### src/rtl/score_keeper.sv
`default_nettype none
// score_keeper: turns judge pulses into score, combo, max combo and a timed
// combo-display request for the 7-segment driver. All outputs are registered.
module score_keeper #(
  parameter int SCORE_MAX   = 9999,
  parameter int COMBO_MAX   = 99,
  parameter int COMBO_STEP  = 10,
  parameter int MULT_MAX    = 4,
  parameter int PTS_GOOD    = 1,
  parameter int PTS_PERFECT = 2,
  parameter int SHOW_TICKS  = 500
) (
  input  logic        clk,
  input  logic        rst,
  input  logic        tick_en,
  input  logic        game_active,
  input  logic        clear,
  input  logic        hit_good,
  input  logic        hit_perfect,
  input  logic        miss,
  output logic [13:0] score,
  output logic [6:0]  comboCount,
  output logic [6:0]  max_combo,
  output logic        combo_enable,
  output logic [1:0]  state_o
);

  localparam int SCORE_W = 14;
  localparam int COMBO_W = 7;
  localparam int ADD_W   = 15;
  localparam int TIMER_W = $clog2(SHOW_TICKS + 1);

  typedef enum logic [1:0] {
    IDLE = 2'd0,
    PLAY = 2'd1,
    HOLD = 2'd2
  } state_t;

  state_t               state, state_next;
  logic [SCORE_W-1:0]   score_next;
  logic [COMBO_W-1:0]   combo_next, max_next;
  logic                 enable_next;
  logic [TIMER_W-1:0]   timer, timer_next;

  logic [COMBO_W-1:0]   tier, combo_inc;
  logic [ADD_W-1:0]     mult, base, sum;
  logic                 hit_any, milestone;

  always_comb begin
    state_next  = state;
    score_next  = score;
    combo_next  = comboCount;
    max_next    = max_combo;
    enable_next = combo_enable;
    timer_next  = timer;

    tier      = comboCount / COMBO_W'(COMBO_STEP);
    mult      = (tier >= COMBO_W'(MULT_MAX - 1)) ? ADD_W'(MULT_MAX) : ADD_W'(tier) + ADD_W'(1);
    hit_any   = hit_good | hit_perfect;
    base      = hit_perfect ? ADD_W'(PTS_PERFECT) : ADD_W'(PTS_GOOD);
    // One bit of headroom so the clamp sees the true sum.
    sum       = {1'b0, score} + base * mult;
    combo_inc = (comboCount >= COMBO_W'(COMBO_MAX)) ? COMBO_W'(COMBO_MAX)
                                                    : comboCount + COMBO_W'(1);
    milestone = (combo_inc != comboCount) && (combo_inc != '0) &&
                ((combo_inc % COMBO_W'(COMBO_STEP)) == '0);

    case (state)
      IDLE:    if (game_active)  state_next = PLAY;
      PLAY:    if (!game_active) state_next = HOLD;
      HOLD:    if (game_active)  state_next = PLAY;
      default: state_next = IDLE;
    endcase

    // Show timer runs in every state; only miss, clear or rst stop it.
    if (tick_en && combo_enable) begin
      timer_next = timer - TIMER_W'(1);
      if (timer == TIMER_W'(1)) enable_next = 1'b0;
    end

    if (state == PLAY) begin
      if (miss) begin
        combo_next  = '0;
        enable_next = 1'b0;
        timer_next  = '0;
      end else if (hit_any) begin
        score_next = (sum > ADD_W'(SCORE_MAX)) ? SCORE_W'(SCORE_MAX) : sum[SCORE_W-1:0];
        combo_next = combo_inc;
        if (combo_inc > max_combo) max_next = combo_inc;
        if (milestone) begin
          timer_next  = TIMER_W'(SHOW_TICKS);
          enable_next = 1'b1;
        end
      end
    end

    if (clear) begin
      state_next  = IDLE;
      score_next  = '0;
      combo_next  = '0;
      max_next    = '0;
      enable_next = 1'b0;
      timer_next  = '0;
    end
  end

  always_ff @(posedge clk) begin
    if (rst) begin
      state        <= IDLE;
      score        <= '0;
      comboCount   <= '0;
      max_combo    <= '0;
      combo_enable <= 1'b0;
      timer        <= '0;
    end else begin
      state        <= state_next;
      score        <= score_next;
      comboCount   <= combo_next;
      max_combo    <= max_next;
      combo_enable <= enable_next;
      timer        <= timer_next;
    end
  end

  assign state_o = state;

endmodule
`default_nettype wire

### config.mk
export PLATFORM = asap7
export DESIGN_NAME = score_keeper
export DESIGN_NICKNAME = d
export VERILOG_FILES = /design/src/rtl/score_keeper.sv
export SDC_FILE = /design/constraint.sdc
export NUM_CORES = 1
export LEC_CHECK = 0
export ABC_AREA = 1
export CAP_MARGIN = 25
export CELL_PAD_IN_SITES_DETAIL_PLACEMENT = 0
export CELL_PAD_IN_SITES_GLOBAL_PLACEMENT = 1
export CORE_MARGIN = 1
export CORE_UTILIZATION = 42
export CORNER = TC
export CTS_CLUSTER_DIAMETER = 15
export DETAILED_ROUTE_END_ITERATION = 8
export DONT_BUFFER_PORTS = 1
export PLACE_DENSITY = 0.71
export SYNTH_ARGS = -nofsm -noshare
export SYNTH_HDL_FRONTEND = slang
export SYNTH_SLANG_ARGS = --single-unit
### constraint.sdc
# times in ps, capacitances in fF
create_clock -name clk -period 853 [get_ports clk]
set_input_delay 170.6 -clock clk [delete_from_list [all_inputs] [get_ports clk]]
set_output_delay 170.6 -clock clk [all_outputs]
set_load 1 [all_outputs]
# Yosys cells after proc, flatten, opt, wreduce, memory -nomap -nowiden
# Index checks and enable logic that the tools add are counted.
# op_classes
n_addsub,4
mul,1
div_mod_pow,2
n_lt_le_gt_ge,4
n_eq_ne,6
shift,0
n_mux,20
n_bitwise,2
n_reduce_logical,13
# ops
operator,n
$mux W9,5
$mux W7,3
$add A14 B10 Y15,1
$gt A15 B14 Y1 const B,1
$mux W14,1
$mul A2 B8 Y10,1
$eq A9 B1 Y1 const B,1
$sub A9 B1 Y9 const B,1
$add A7 B1 Y8 const B,1
$mux W8,1
$add A7 B1 Y7 const B,1
$div A7 B4 Y7 const B,1
$ge A7 B2 Y1 const B,1
$ge A7 B7 Y1 const B,1
$gt A7 B7 Y1,1
$logic_not A7 Y1,1
$mod A7 B4 Y7 const B,1
$ne A7 B7 Y1,1
$reduce_bool A7 Y1,1
$mux W1,6
$mux W2,3
$pmux W2 S2,1
$reduce_and A2 Y1,2
$reduce_and A4 Y1,1
other kinds (11),14
# word_totals
regBits,40
latch_bits,0
ram_bits,0
rom_bits,0
input_bits,8
output_inout_bits,31
word_cells,58
mem_count,0

# Depth between registers and ports, before layout
# Gate-level depths: netlist of the first run.
# logic_depth
ltp_word,9
mapped_depth,25
depth_no_buf,25

# Least setup slack after synthesis of the first run
# OpenSTA, ideal clock, no wires.
# synth_timing
kind,register to register
startpoint,register comboCount[6]
endpoint,register score[11]
setup_time_ps,21.7
t_arrival_ps,650.8
required_ps,831.3
path_slack_ps,180.5
stages_incl_launch_ff,24
path_buffers,0
period_less_slack_ps,672.5
path_cell_list,DFFHQNx1 -> INVx4 -> AO21x2 -> OAI21x1 -> XOR2x2 -> NAND2x1 -> OA21x2 -> OAI21x1 -> AOI21x1 -> INVx1 -> OR3x1 -> XOR2x2 -> NAND3x1 -> FAx1 -> INVx1 -> AOI21x1 -> OAI21x1 -> NOR2x1 -> NOR2x1 -> NOR3x1 -> OAI21x1 -> AOI21x1 -> NAND2x1 -> AOI21x1
# synth_via
elab_chain_len,7
word_cells_on_any_way,8
classes_between,2 x add/sub; 1 x mul; 1 x div; 2 x order compare; 2 x mux
# synth_lines
item,line_no,text
start: declaration,22,"output logic [6:0] comboCount,"
start signal: assignment,118,comboCount <= combo_next;
$div A7 B4 Y7 (*),57,tier = comboCount / COMBO_W'(COMBO_STEP);
$add A7 B1 Y8 / $ge A7 B2 Y1 (equally long branches),58,mult = (tier >= COMBO_W'(MULT_MAX - 1)) ? ADD_W'(MULT_MAX) : ADD_W'(tier) + ADD_W'(1);
$mux W8 (*),58,
$mul A2 B8 Y10 (*),62,"sum = {1'b0, score} + base * mult;"
$add A14 B10 Y15 (*),62,
$gt A15 B14 Y1,87,score_next = (sum > ADD_W'(SCORE_MAX)) ? SCORE_W'(SCORE_MAX) : sum[SCORE_W-1:0];
$mux W14 (*),87,
end signal: assignment,117,score <= score_next;
end: declaration,21,"output logic [13:0] score,"
# Mark *: on every way between the ends. The rest lies on a longest branch, timed or not.
# A chain may end at the register's enable or synchronous reset.

# Worst setup path in the final report of the first run
# layout_timing
startpoint,register comboCount[6]
endpoint,register score[5]
# Same word-level chain as after synthesis.

==> qor.csv, run 1 <==
stage;metric;value;unit
floorplanning;IO Pins;39;
worst_setup_path;Slowest-stage cell, CP;DFFHQNx1;
sta;final setup TNS;0;ps
global_route;vias in the first global route;2936;
route;Via density;6.632;
worst_setup_path;CP top delay family;compound AO/OA/AOI/OAI gates;
synth;Syn Nets;396;
route;post-DR wirelength/cell;1.791;µm
clock_tree;Post-CTS Setup Bufs;0;
route;drt initial violations;62;
sta;max frequency;1374;MHz
cells_and_area;Final Core Density;0.4511;
cells_and_area;Multi-input gate area;30.20;µm²
cells_and_area;most common library cell in the layout ignoring fill and taps;INVx1;
sta;fin crit period;728.0;ps
synth;Yosys top cell area share;0.2562;
synth;synth top area cells;DFFHQNx1 26%, AOI21x1 9.7%, NAND2x1 6.9%;
pwr;Power Total;0.09061;mW
pwr;Switching Power;0.02269;mW
pwr;leak pwr;46.82;nW
clock_tree;Clock H-tree levels;2;
sta;WHS;69.82;ps
sta;Worst-Margin Slew;168.0;ps
sta;fin crit share;0.8535;
sta;Worst Clk Skew;6.037;ps
sta;RSZ-0062 raised after global routing;no;
synth;Yosys top cell by area;DFFHQNx1;
floorplanning;Die W;12.41;µm
floorplanning;die height;12.41;µm
worst_setup_path;Startpoint Class;flop;
global_route;Overflow after GRT;0;
clock_tree;CTS tree;built;
synth;Synth Instances;387;
route;final WL;833;µm
global_route;first-pass GRT wire length;1.366;mm
synth;Seq cells post-synth;40;
pwr;sequential group share of total power;0.613;
cells_and_area;Ant. Diodes;0;
run_status;outcome;complete, no violations;
clock_tree;maximum clock path buffer count;2;
synth;Post-synth ARST share;0;
pwr;Sw Share;0.2504;
route;Remaining DRCs;0;
worst_setup_path;worst path required time;893;ps
worst_setup_path;slowest stage delay, CP;79;ps
job;Max Cap Violations;0;
pwr;Logic pwr share;0.056;
sta;Rel. slew slack;0.4751;
cells_and_area;Fill cells;577;
synth;mapped cell area;45.53;µm²
place;Routability Congestion;0.5475;
pwr;P_int;0.06787;mW
route;post-route ant nets;0;
route;DR vias;3084;
cells_and_area;share of cells above drive strength 1;0.2828;
cells_and_area;Layout Area Growth over Synthesis;5.380;%
cells_and_area;most frequent cells in the layout;58 x INVx1, 40 x DFFHQNx1, 38 x AOI21x1;
sta;Fin. Hold Viols;0;
global_route;Tot GR Track Use;0.06872;
worst_setup_path;maximum fanout along the worst path;9;
worst_setup_path;WP buf/inv;4;
pwr;Clock Power Share;0.331;
floorplanning;FP Rows;38;
clock_tree;cts hold-fix bufs;0;
synth;YS warnings;1;
hold_path;worst min-delay path category;flop to flop;
cells_and_area;# nets final;397;
pwr;P per Cell Area;1888;nW/µm²
worst_setup_path;CP Class;flop to flop;
sta;max-slew violations;0;
global_route;largest net degree at the start of global routing;20;
sta;# setup viols final;0;
worst_setup_path;Worst EP arrival;768;ps
place;Port Buffers;0;
clock_tree;CTS Buf Count;5;
floorplanning;core region area;106.4;µm²
clock_tree;worst skew pair latency;56;ps
cells_and_area;register area;11.66;µm²
place;DP HPWL;657;µm
clock_tree;clk slew on worst S/H paths;40;ps
floorplanning;die area;154.1;µm²
clock_tree;clock root cell;BUFx2;
clock_tree;Sink Count;40;
pwr;Worst VDD drop;0.0006619;V
route;DRT Pass-1 Iters;4;
synth;register area share after synthesis;0.2562;
synth;Netlist cell types;35;
synth;Synth Flop Type;DFFHQNx1;
clock_tree;Post-CTS Resized;0;
synth;Synth Area per Inst;0.1177;µm²
floorplanning;starting density of the core;0.4280;
worst_setup_path;CP endpoint kind;flop;
-- worst register-to-register path, stage by stage (launching register included) --
cell and delay, ps:
DFFHQNx1 79, INVx4 26, NAND2x2 15, NAND2x1 20
XOR2x2 31, NAND2x1 15, OAI21x1 22, INVx2 16
OA21x2 31, OAI21x1 21, AOI21x1 27, INVx1 16
OR3x1 32, XOR2x2 37, NAND3x1 16, FAx1 56
INVx1 37, AOI21x1 25, OAI21x1 27, NOR2x1 27
NOR2x1 20, NOR3x1 17, OAI21x1 12, AOI21x1 52
NAND2x1 21, AOI21x1 15
-- power by group through the flow --
| stage | sequential, mW | combinational [mW] | clock, mW |
|---|---|---|---|
| after floorplan | 0.0581 | 0.00466 | 0 |
| after global placement | 0.0582 | 0.00512 | 0 |
| after detailed placement | 0.0582 | 0.00510 | 0 |
| after CTS | 0.0556 | 0.00512 | 0.0310 |
| after global routing | 0.0556 | 0.00534 | 0.0328 |
| final | 0.0556 | 0.00505 | 0.0300 |
-- state kept, by name, summed over array words and instances (netlist names) --
name / count
score: 14
comboCount: 7
combo_enable: 1
state_o: 2
max_combo: 7
timer: 9
-- cell families (layout without fill, tap and decap cells) --
| kind of cell | after synthesis | in the layout | synth area share |
|---|---|---|---|
| AO/OA/AOI/OAI | 120 | 120 | 0.2968 |
| flip-flops | 40 | 40 | 0.2562 |
| AND/OR/NAND/NOR | 128 | 128 | 0.2773 |
| XOR/XNOR | 24 | 24 | 0.08453 |
| adder cells (fa/ha/maj) | 1 | 1 | 0.004483 |
| buffers and inverters | 74 | 76 | 0.08069 |
-- stage by stage --
| step | std cells | instance area (µm²) | setup slack, ps |
|---|---|---|---|
| after floorplan | 387 | 45.53 | 180.5 |
| after global placement | 457 | 47.31 | 145.2 |
| after detailed placement | 457 | 47.31 | 137.4 |
| after CTS | 465 | 47.98 | 124.4 |
| after global routing | 465 | 47.98 | 90.51 |
| final | 465 | 47.98 | 125.0 |
-- per-layer routing --
metal / routed length (µm) / track usage / share of wire / vias to the layer above
M1: - / - / - / 1272
M2: 354 / 0.1558 / 0.42 / 1674
M3: 396 / 0.1345 / 0.48 / 113
M4: 60 / 0.02737 / 0.072 / 25
M5: 22 / 0.01796 / 0.026 / 0
M6: 0 / 0 / 0 / 0
M7: 0 / 0 / 0 / -
-- final timing paths --
check	from	end	slack [ps]	cells after the start
hold / removal	timer[5]	timer[5]	70	2
setup reg to reg	comboCount[6]	score[5]	125	25
hold reg to reg	timer[5]	timer[5]	70	2
setup / recovery	comboCount[6]	score[5]	125	25
-- Yosys cell counts, drive strengths merged (2+ instances only) --
| cell | instances |
|---|---|
| BUF | 6 |
| XNOR2 | 7 |
| OA21 | 28 |
| AO221 | 2 |
| NAND2 | 38 |
| OR3 | 6 |
| AND2 | 22 |
| AO21 | 14 |
| AOI211 | 2 |
| AOI21 | 38 |
| INV | 68 |
| AND5 | 2 |
| AND4 | 3 |
| AND3 | 9 |
| OA211 | 7 |
| DFFHQN | 40 |
| OAI21 | 20 |
| NOR3 | 2 |
| XOR2 | 17 |
| NOR2 | 37 |
| NAND3 | 8 |
| AO32 | 6 |
-- cell type report --
class	count	area share
Multi-Input combinational cell	273	0.6293
Clock inverter	1	0.001519
Sequential cell	40	0.2431
Tap cell	76	0.04619
Inverter	68	0.06746
Clock buffer	7	0.01246
(Power assumes the default switching activity.)
==> inputs of run 2 (changes only) <==
--- a/config.mk
+++ b/config.mk
@@ -10,12 +10,12 @@
 export CELL_PAD_IN_SITES_DETAIL_PLACEMENT = 0
 export CELL_PAD_IN_SITES_GLOBAL_PLACEMENT = 1
 export CORE_MARGIN = 1
-export CORE_UTILIZATION = 42
+export CORE_UTILIZATION = 50
 export CORNER = TC
 export CTS_CLUSTER_DIAMETER = 15
 export DETAILED_ROUTE_END_ITERATION = 8
 export DONT_BUFFER_PORTS = 1
-export PLACE_DENSITY = 0.71
+export PLACE_DENSITY = 0.82
 export SYNTH_ARGS = -nofsm -noshare
 export SYNTH_HDL_FRONTEND = slang
 export SYNTH_SLANG_ARGS = --single-unit
==> run 2 against run 1 <==
Compared with the run above: cell count shrank 1.3%; register-to-register slack improved by 2 ps; clock power is 42% higher; sequential power is essentially flat.
==> qor.csv, run 2 (synthesis gave the netlist of run 1 again) <==
stage;metric;value;unit
run_status;outcome;complete, no violations;
sta;Rel. slew slack;0.4780;
worst_setup_path;slowest stage delay, CP;80;ps
cells_and_area;# nets final;397;
route;post-DR wirelength/cell;1.693;µm
clock_tree;worst skew pair latency;57;ps
clock_tree;CTS Buf Count;5;
clock_tree;CTS tree;built;
hold_path;hold path cells;2;
sta;max frequency;1377;MHz
place;dpl cells;451;
worst_setup_path;reg2reg path depth;23;
worst_setup_path;RR Endpoint;score[4];
worst_setup_path;worst path required time;892;ps
hold_path;Worst Hold Endpoint;timer[5];
clock_tree;Post-CTS Resized;0;
sta;# setup viols final;0;
cells_and_area;Cell Count, Final, Fillers Out;459;
global_route;largest net degree at the start of global routing;20;
route;DR vias;3045;
job;Max Cap Violations;0;
clock_tree;maximum clock path buffer count;2;
worst_setup_path;Startpoint Class;flop;
sta;Worst-Margin Slew;167.0;ps
sta;final setup TNS;0;ps
worst_setup_path;Slowest-stage cell, CP;DFFHQNx1;
worst_setup_path;FF-to-FF setup slack;127;ps
hold_path;hold_sp;timer[5];
clock_tree;Post-CTS Setup Bufs;0;
sta;Fin. Hold Viols;0;
cells_and_area;most flop-heavy register;score;
sta;fin crit share;0.8516;
cells_and_area;Ant. Diodes;0;
cells_and_area;Layout Area Growth over Synthesis;5.893;%
floorplanning;die height;11.54;µm
route;DRT Pass-1 Iters;4;
worst_setup_path;CP Class;flop to flop;
route;drt initial violations;48;
place;Port Buffers;0;
worst_setup_path;CP top delay family;compound AO/OA/AOI/OAI gates;
floorplanning;Die W;11.54;µm
cells_and_area;Largest register FFs;14;
pwr;P per Cell Area;2141;nW/µm²
floorplanning;die area;133.2;µm²
pwr;leak pwr;47.57;nW
worst_setup_path;critical path cell sequence;INVx4 -> AO21x2 -> OAI21x1 -> XOR2x2 -> NAND2x1 -> OA21x2 -> OAI21x1 -> AOI21x1 -> INVx1 -> OR3x1 -> XOR2x2 -> NAND3x1 -> FAx1 -> INVx1 -> AOI21x1 -> OAI21x1 -> NOR2x1 -> NOR2x1 -> NOR3x1 -> OAI21x1 -> AOI21x1 -> NAND2x1 -> AOI21x1;
route;final WL;777;µm
floorplanning;core region area;89.81;µm²
global_route;Tot GR Track Use;0.07349;
worst_setup_path;WP buf/inv;3;
floorplanning;FP Rows;35;
clock_tree;cts hold-fix bufs;0;
hold_path;worst min-delay path category;flop to flop;
clock_tree;clock root cell;BUFx2;
sta;Worst Clk Skew;7.012;ps
worst_setup_path;maximum fanout along the worst path;9;
global_route;vias in the first global route;2916;
cells_and_area;most common library cell in the layout ignoring fill and taps;INVx1;
floorplanning;IO Pins;39;
cells_and_area;Fill cells;484;
cells_and_area;registers with the most flip-flops;score x14, timer x9;
worst_setup_path;CP endpoint kind;flop;
global_route;first-pass GRT wire length;1.310;mm
route;post-route ant nets;0;
cells_and_area;most frequent cells in the layout;58 x INVx1, 40 x DFFHQNx1, 38 x AOI21x1;
route;Via density;6.634;
sta;RSZ-0062 raised after global routing;no;
pwr;Worst VDD drop;0.001026;V
floorplanning;starting density of the core;0.5070;
worst_setup_path;Reg-to-Reg Start;comboCount[6];
sta;max-slew violations;0;
route;Remaining DRCs;0;
worst_setup_path;Worst EP arrival;766;ps
sta;fin crit period;726.4;ps
place;DP HPWL;617.7;µm
clock_tree;Clock H-tree levels;2;
cells_and_area;share of cells above drive strength 1;0.2828;
clock_tree;clk slew on worst S/H paths;43;ps
global_route;Overflow after GRT;0;
place;Routability Congestion;0.5349;
clock_tree;Sink Count;40;
run 2: cell types whose count changed in the layout (fill, tap and decap cells not counted):
cell / before / now
BUFx24: 0 / 1
BUFx10: 0 / 1
BUFx4f: 2 / 0
run 2: tightest hold or removal path, delay by kind of cell (launching register included):
| family | cells | cell delay, ps |
|---|---|---|
| AOI/OAI and AO/OA | 2 | 29 |
| DFF | 1 | 60 |
run 2: how the worst max path moves through the flow:
stage                   from         to  slack (ps)  cells after the start
2_1_floorplan  comboCount[6]  score[11]         181                     23
3_3_place_gp   comboCount[6]   score[6]         148                     23
3_5_place_dp   comboCount[6]   score[7]         141                     23
4_1_cts        comboCount[6]   score[6]         129                     23
5_1_grt        comboCount[6]  score[11]          91                     25
6_report       comboCount[6]   score[4]         127                     23
run 2: final cells by class:
type,instances,area [µm²],area share
Multi-Input combinational cell,273,30.20,0.6262
Clock buffer,7,1.006,0.02086
Tap cell,70,2.041,0.04233
Sequential cell,40,11.66,0.2419
Clock inverter,1,0.07290,0.001512
Inverter,68,3.237,0.06713
run 2: report_power, final:
part           internal [mW]  switching [mW]
Combinational        0.00187         0.00314
Clock                 0.0230          0.0196
Sequential            0.0553        0.000254
Total                 0.0801          0.0230
run 2: metal layers:
layer | up-vias | routed length [µm] | global-route usage | part of all wire
M5 | 0 | 19 | 0.01579 | 0.024
M7 | - | 0 | 0 | 0
M1 | 1272 | - | - | -
M3 | 107 | 368 | 0.1440 | 0.47
M2 | 1643 | 323 | 0.1668 | 0.42
M6 | 0 | 0 | 0 | 0
M4 | 23 | 65 | 0.03079 | 0.084
run 2: per-stage QoR:
step / hold WS (ps) / power [mW] / setup WS, ps / area, µm² / utilization
finish: 69.83 / 0.1032 / 126.6 / 48.22 / 0.5369
global route: 73.41 / 0.1054 / 91.06 / 48.22 / 0.5369
CTS: 69.91 / 0.1041 / 128.5 / 48.22 / 0.5369
detailed placement: 71.08 / 0.06322 / 140.7 / 47.14 / 0.5248
global placement: 70.30 / 0.06321 / 148.5 / 47.14 / 0.5248
floorplan: 67.47 / 0.06279 / 180.5 / 45.53 / -
==> inputs of run 3 (changes only) <==
--- a/config.mk
+++ b/config.mk
@@ -10,12 +10,12 @@
 export CELL_PAD_IN_SITES_DETAIL_PLACEMENT = 0
 export CELL_PAD_IN_SITES_GLOBAL_PLACEMENT = 1
 export CORE_MARGIN = 1
-export CORE_UTILIZATION = 50
+export CORE_UTILIZATION = 53
 export CORNER = TC
 export CTS_CLUSTER_DIAMETER = 15
 export DETAILED_ROUTE_END_ITERATION = 8
 export DONT_BUFFER_PORTS = 1
-export PLACE_DENSITY = 0.82
+export PLACE_DENSITY = 0.86
 export SYNTH_ARGS = -nofsm -noshare
 export SYNTH_HDL_FRONTEND = slang
 export SYNTH_SLANG_ARGS = --single-unit
==> constraint.sdc (replaced) <==
# times in ps, capacitances in fF
create_clock -name clk -period 865 [get_ports clk]
set_input_delay 173 -clock clk [delete_from_list [all_inputs] [get_ports clk]]
set_output_delay 173 -clock clk [all_outputs]
set_load 1 [all_outputs]
==> run 3 against run 2 <==
Compared with the run above: via count increased by 1.5%; cell count down 0.44%; critical path type unchanged; non-clock buffer count did not move; critical path depth increased by 2; die area shrank 4.7%; maximum frequency fell by 0.79%; sequential power fell by 1%; count of clock-buffer cells in the layout stayed put; highest routed layer unchanged; total power rose by 7.4%.
==> qor.csv, run 3 (synthesis gave the netlist of run 1 again) <==
stage;metric;value;unit
run_status;outcome;complete, no violations;
floorplanning;FP Rows;34;
route;Via density;6.764;
global_route;vias in the first global route;2967;
worst_setup_path;Slowest-stage cell, CP;DFFHQNx1;
worst_setup_path;CP top delay family;compound AO/OA/AOI/OAI gates;
pwr;leak pwr;48.04;nW
route;DR vias;3091;
route;DRT Pass-1 Iters;2;
clock_tree;maximum clock path buffer count;2;
pwr;Worst VDD drop;0.0009207;V
sta;RSZ-0062 raised after global routing;no;
floorplanning;die area;127.0;µm²
place;Routability Congestion;0.5345;
cells_and_area;Ant. Diodes;0;
job;Max Cap Violations;0;
sta;Fin. Hold Viols;0;
clock_tree;CTS tree;built;
route;WL M3;374;µm
cells_and_area;most common library cell in the layout ignoring fill and taps;INVx1;
floorplanning;IO Pins;39;
hold_path;hold_sp;timer[5];
route;DRT M2 WL;321;µm
place;Port Buffers;0;
worst_setup_path;RR Endpoint;score[5];
worst_setup_path;FF-to-FF setup slack;133;ps
pwr;P per Cell Area;2289;nW/µm²
sta;final setup TNS;0;ps
sta;Rel. slew slack;0.4933;
cells_and_area;registers with the most flip-flops;score x14, timer x9;
place;DP HPWL;631.5;µm
floorplanning;Die W;11.27;µm
sta;max frequency;1366;MHz
cells_and_area;# nets final;397;
cells_and_area;fin area;48.42;µm²
worst_setup_path;CP endpoint kind;flop;
hold_path;hold path cells;2;
worst_setup_path;WP buf/inv;4;
worst_setup_path;Startpoint Class;flop;
worst_setup_path;Reg-to-Reg Start;comboCount[6];
cells_and_area;Fill cells;476;
cells_and_area;register area;11.66;µm²
route;M4 wire len;69;µm
worst_setup_path;slowest stage delay, CP;80;ps
global_route;Overflow after GRT;0;
worst_setup_path;reg2reg path depth;25;
floorplanning;die height;11.27;µm
clock_tree;Post-CTS Setup Bufs;0;
clock_tree;Sink Count;40;
place;pre-CTS setup slack;151.1;ps
clock_tree;worst skew pair latency;59;ps
place;dpl cell area;47.08;µm²
route;final WL;795;µm
worst_setup_path;worst path required time;906;ps
worst_setup_path;CP Class;flop to flop;
sta;# setup viols final;0;
sta;fin crit share;0.8464;
clock_tree;Clock H-tree levels;2;
sta;max-slew violations;0;
clock_tree;clk slew on worst S/H paths;47;ps
route;post-route ant nets;0;
floorplanning;starting density of the core;0.5371;
worst_setup_path;maximum fanout along the worst path;9;
route;Remaining DRCs;0;
sta;fin worst setup slack;132.9;ps
global_route;largest net degree at the start of global routing;20;
cells_and_area;Layout Area Growth over Synthesis;6.341;%
cells_and_area;Largest register FFs;14;
route;drt initial violations;24;
cells_and_area;Multi-input gate area;30.20;µm²
clock_tree;CTS Buf Count;5;
clock_tree;cts hold-fix bufs;0;
global_route;Tot GR Track Use;0.08194;
route;post-DR wirelength/cell;1.740;µm
clock_tree;Post-CTS Resized;0;
sta;WHS;69.21;ps
hold_path;worst min-delay path category;flop to flop;
cells_and_area;most flop-heavy register;score;
cells_and_area;share of cells above drive strength 1;0.2828;
cells_and_area;most frequent cells in the layout;58 x INVx1, 40 x DFFHQNx1, 38 x AOI21x1;
sta;Worst Clk Skew;7.238;ps
clock_tree;clock root cell;BUFx2;
sta;fin crit period;732.1;ps
floorplanning;core region area;84.77;µm²
worst_setup_path;Worst EP arrival;774;ps
global_route;first-pass GRT wire length;1.341;mm
hold_path;Worst Hold Endpoint;timer[5];
sta;Worst-Margin Slew;162.1;ps
==> run 3: cell types whose count changed in the layout (fill, tap and decap cells not counted) <==
cell    previous run  this run
BUFx10             1         0
BUFx24             1         2
INVx3              1         0
INVx5              0         1
==> run 3: metrics by stage <==
stage | utilization | instances | power (mW)
after floorplan | - | 387 | 0.06192
after global placement | 0.5554 | 449 | 0.06233
after detailed placement | 0.5554 | 449 | 0.06234
after CTS | 0.5712 | 457 | 0.1111
after global routing | 0.5712 | 457 | 0.1131
final | 0.5712 | 457 | 0.1108
==> run 3: how the worst max path moves through the flow <==
stage,from,depth (start not counted),end,slack (ps)
global route,comboCount[6],25,score[5],98
detailed placement,comboCount[6],25,score[7],151
floorplan,comboCount[6],23,score[11],193
finish,comboCount[6],25,score[5],133
global placement,comboCount[6],23,score[6],161
CTS,comboCount[6],25,score[5],136
==> run 3: layout make-up <==
cell class	instances	share of cell area
Multi-Input combinational cell	273	0.6236
Tap cell	68	0.04095
Sequential cell	40	0.2409
Clock inverter	1	0.002108
Inverter	68	0.06685
Clock buffer	7	0.02559
==> run 3: layer usage <==
layer,up-vias,global-route usage,part of all wire
M1,1272,-,-
M2,1682,0.1854,0.40
M3,112,0.1589,0.47
M4,25,0.03326,0.087
M5,0,0.02245,0.035
M6,0,0,0
M7,-,0,0
==> run 3: worst reg2reg max path, delay by kind of cell (launching register included) <==
kind / cells / stage delay (ps)
flip-flops: 1 / 80
buffers and inverters: 4 / 95
AND/OR/NAND/NOR: 9 / 183
AO/OA/AOI/OAI: 9 / 234
adder cells (fa/ha/maj): 1 / 55
XOR/XNOR: 2 / 68
==> run 3: report_power, final <==
group | total (mW) | leakage (nW) | internal [mW] | switching, mW
clock network | 0.0511 | 1.90 | 0.0295 | 0.0216
registers | 0.0548 | 8.76 | 0.0545 | 0.000256
logic | 0.00496 | 37.4 | 0.00184 | 0.00308
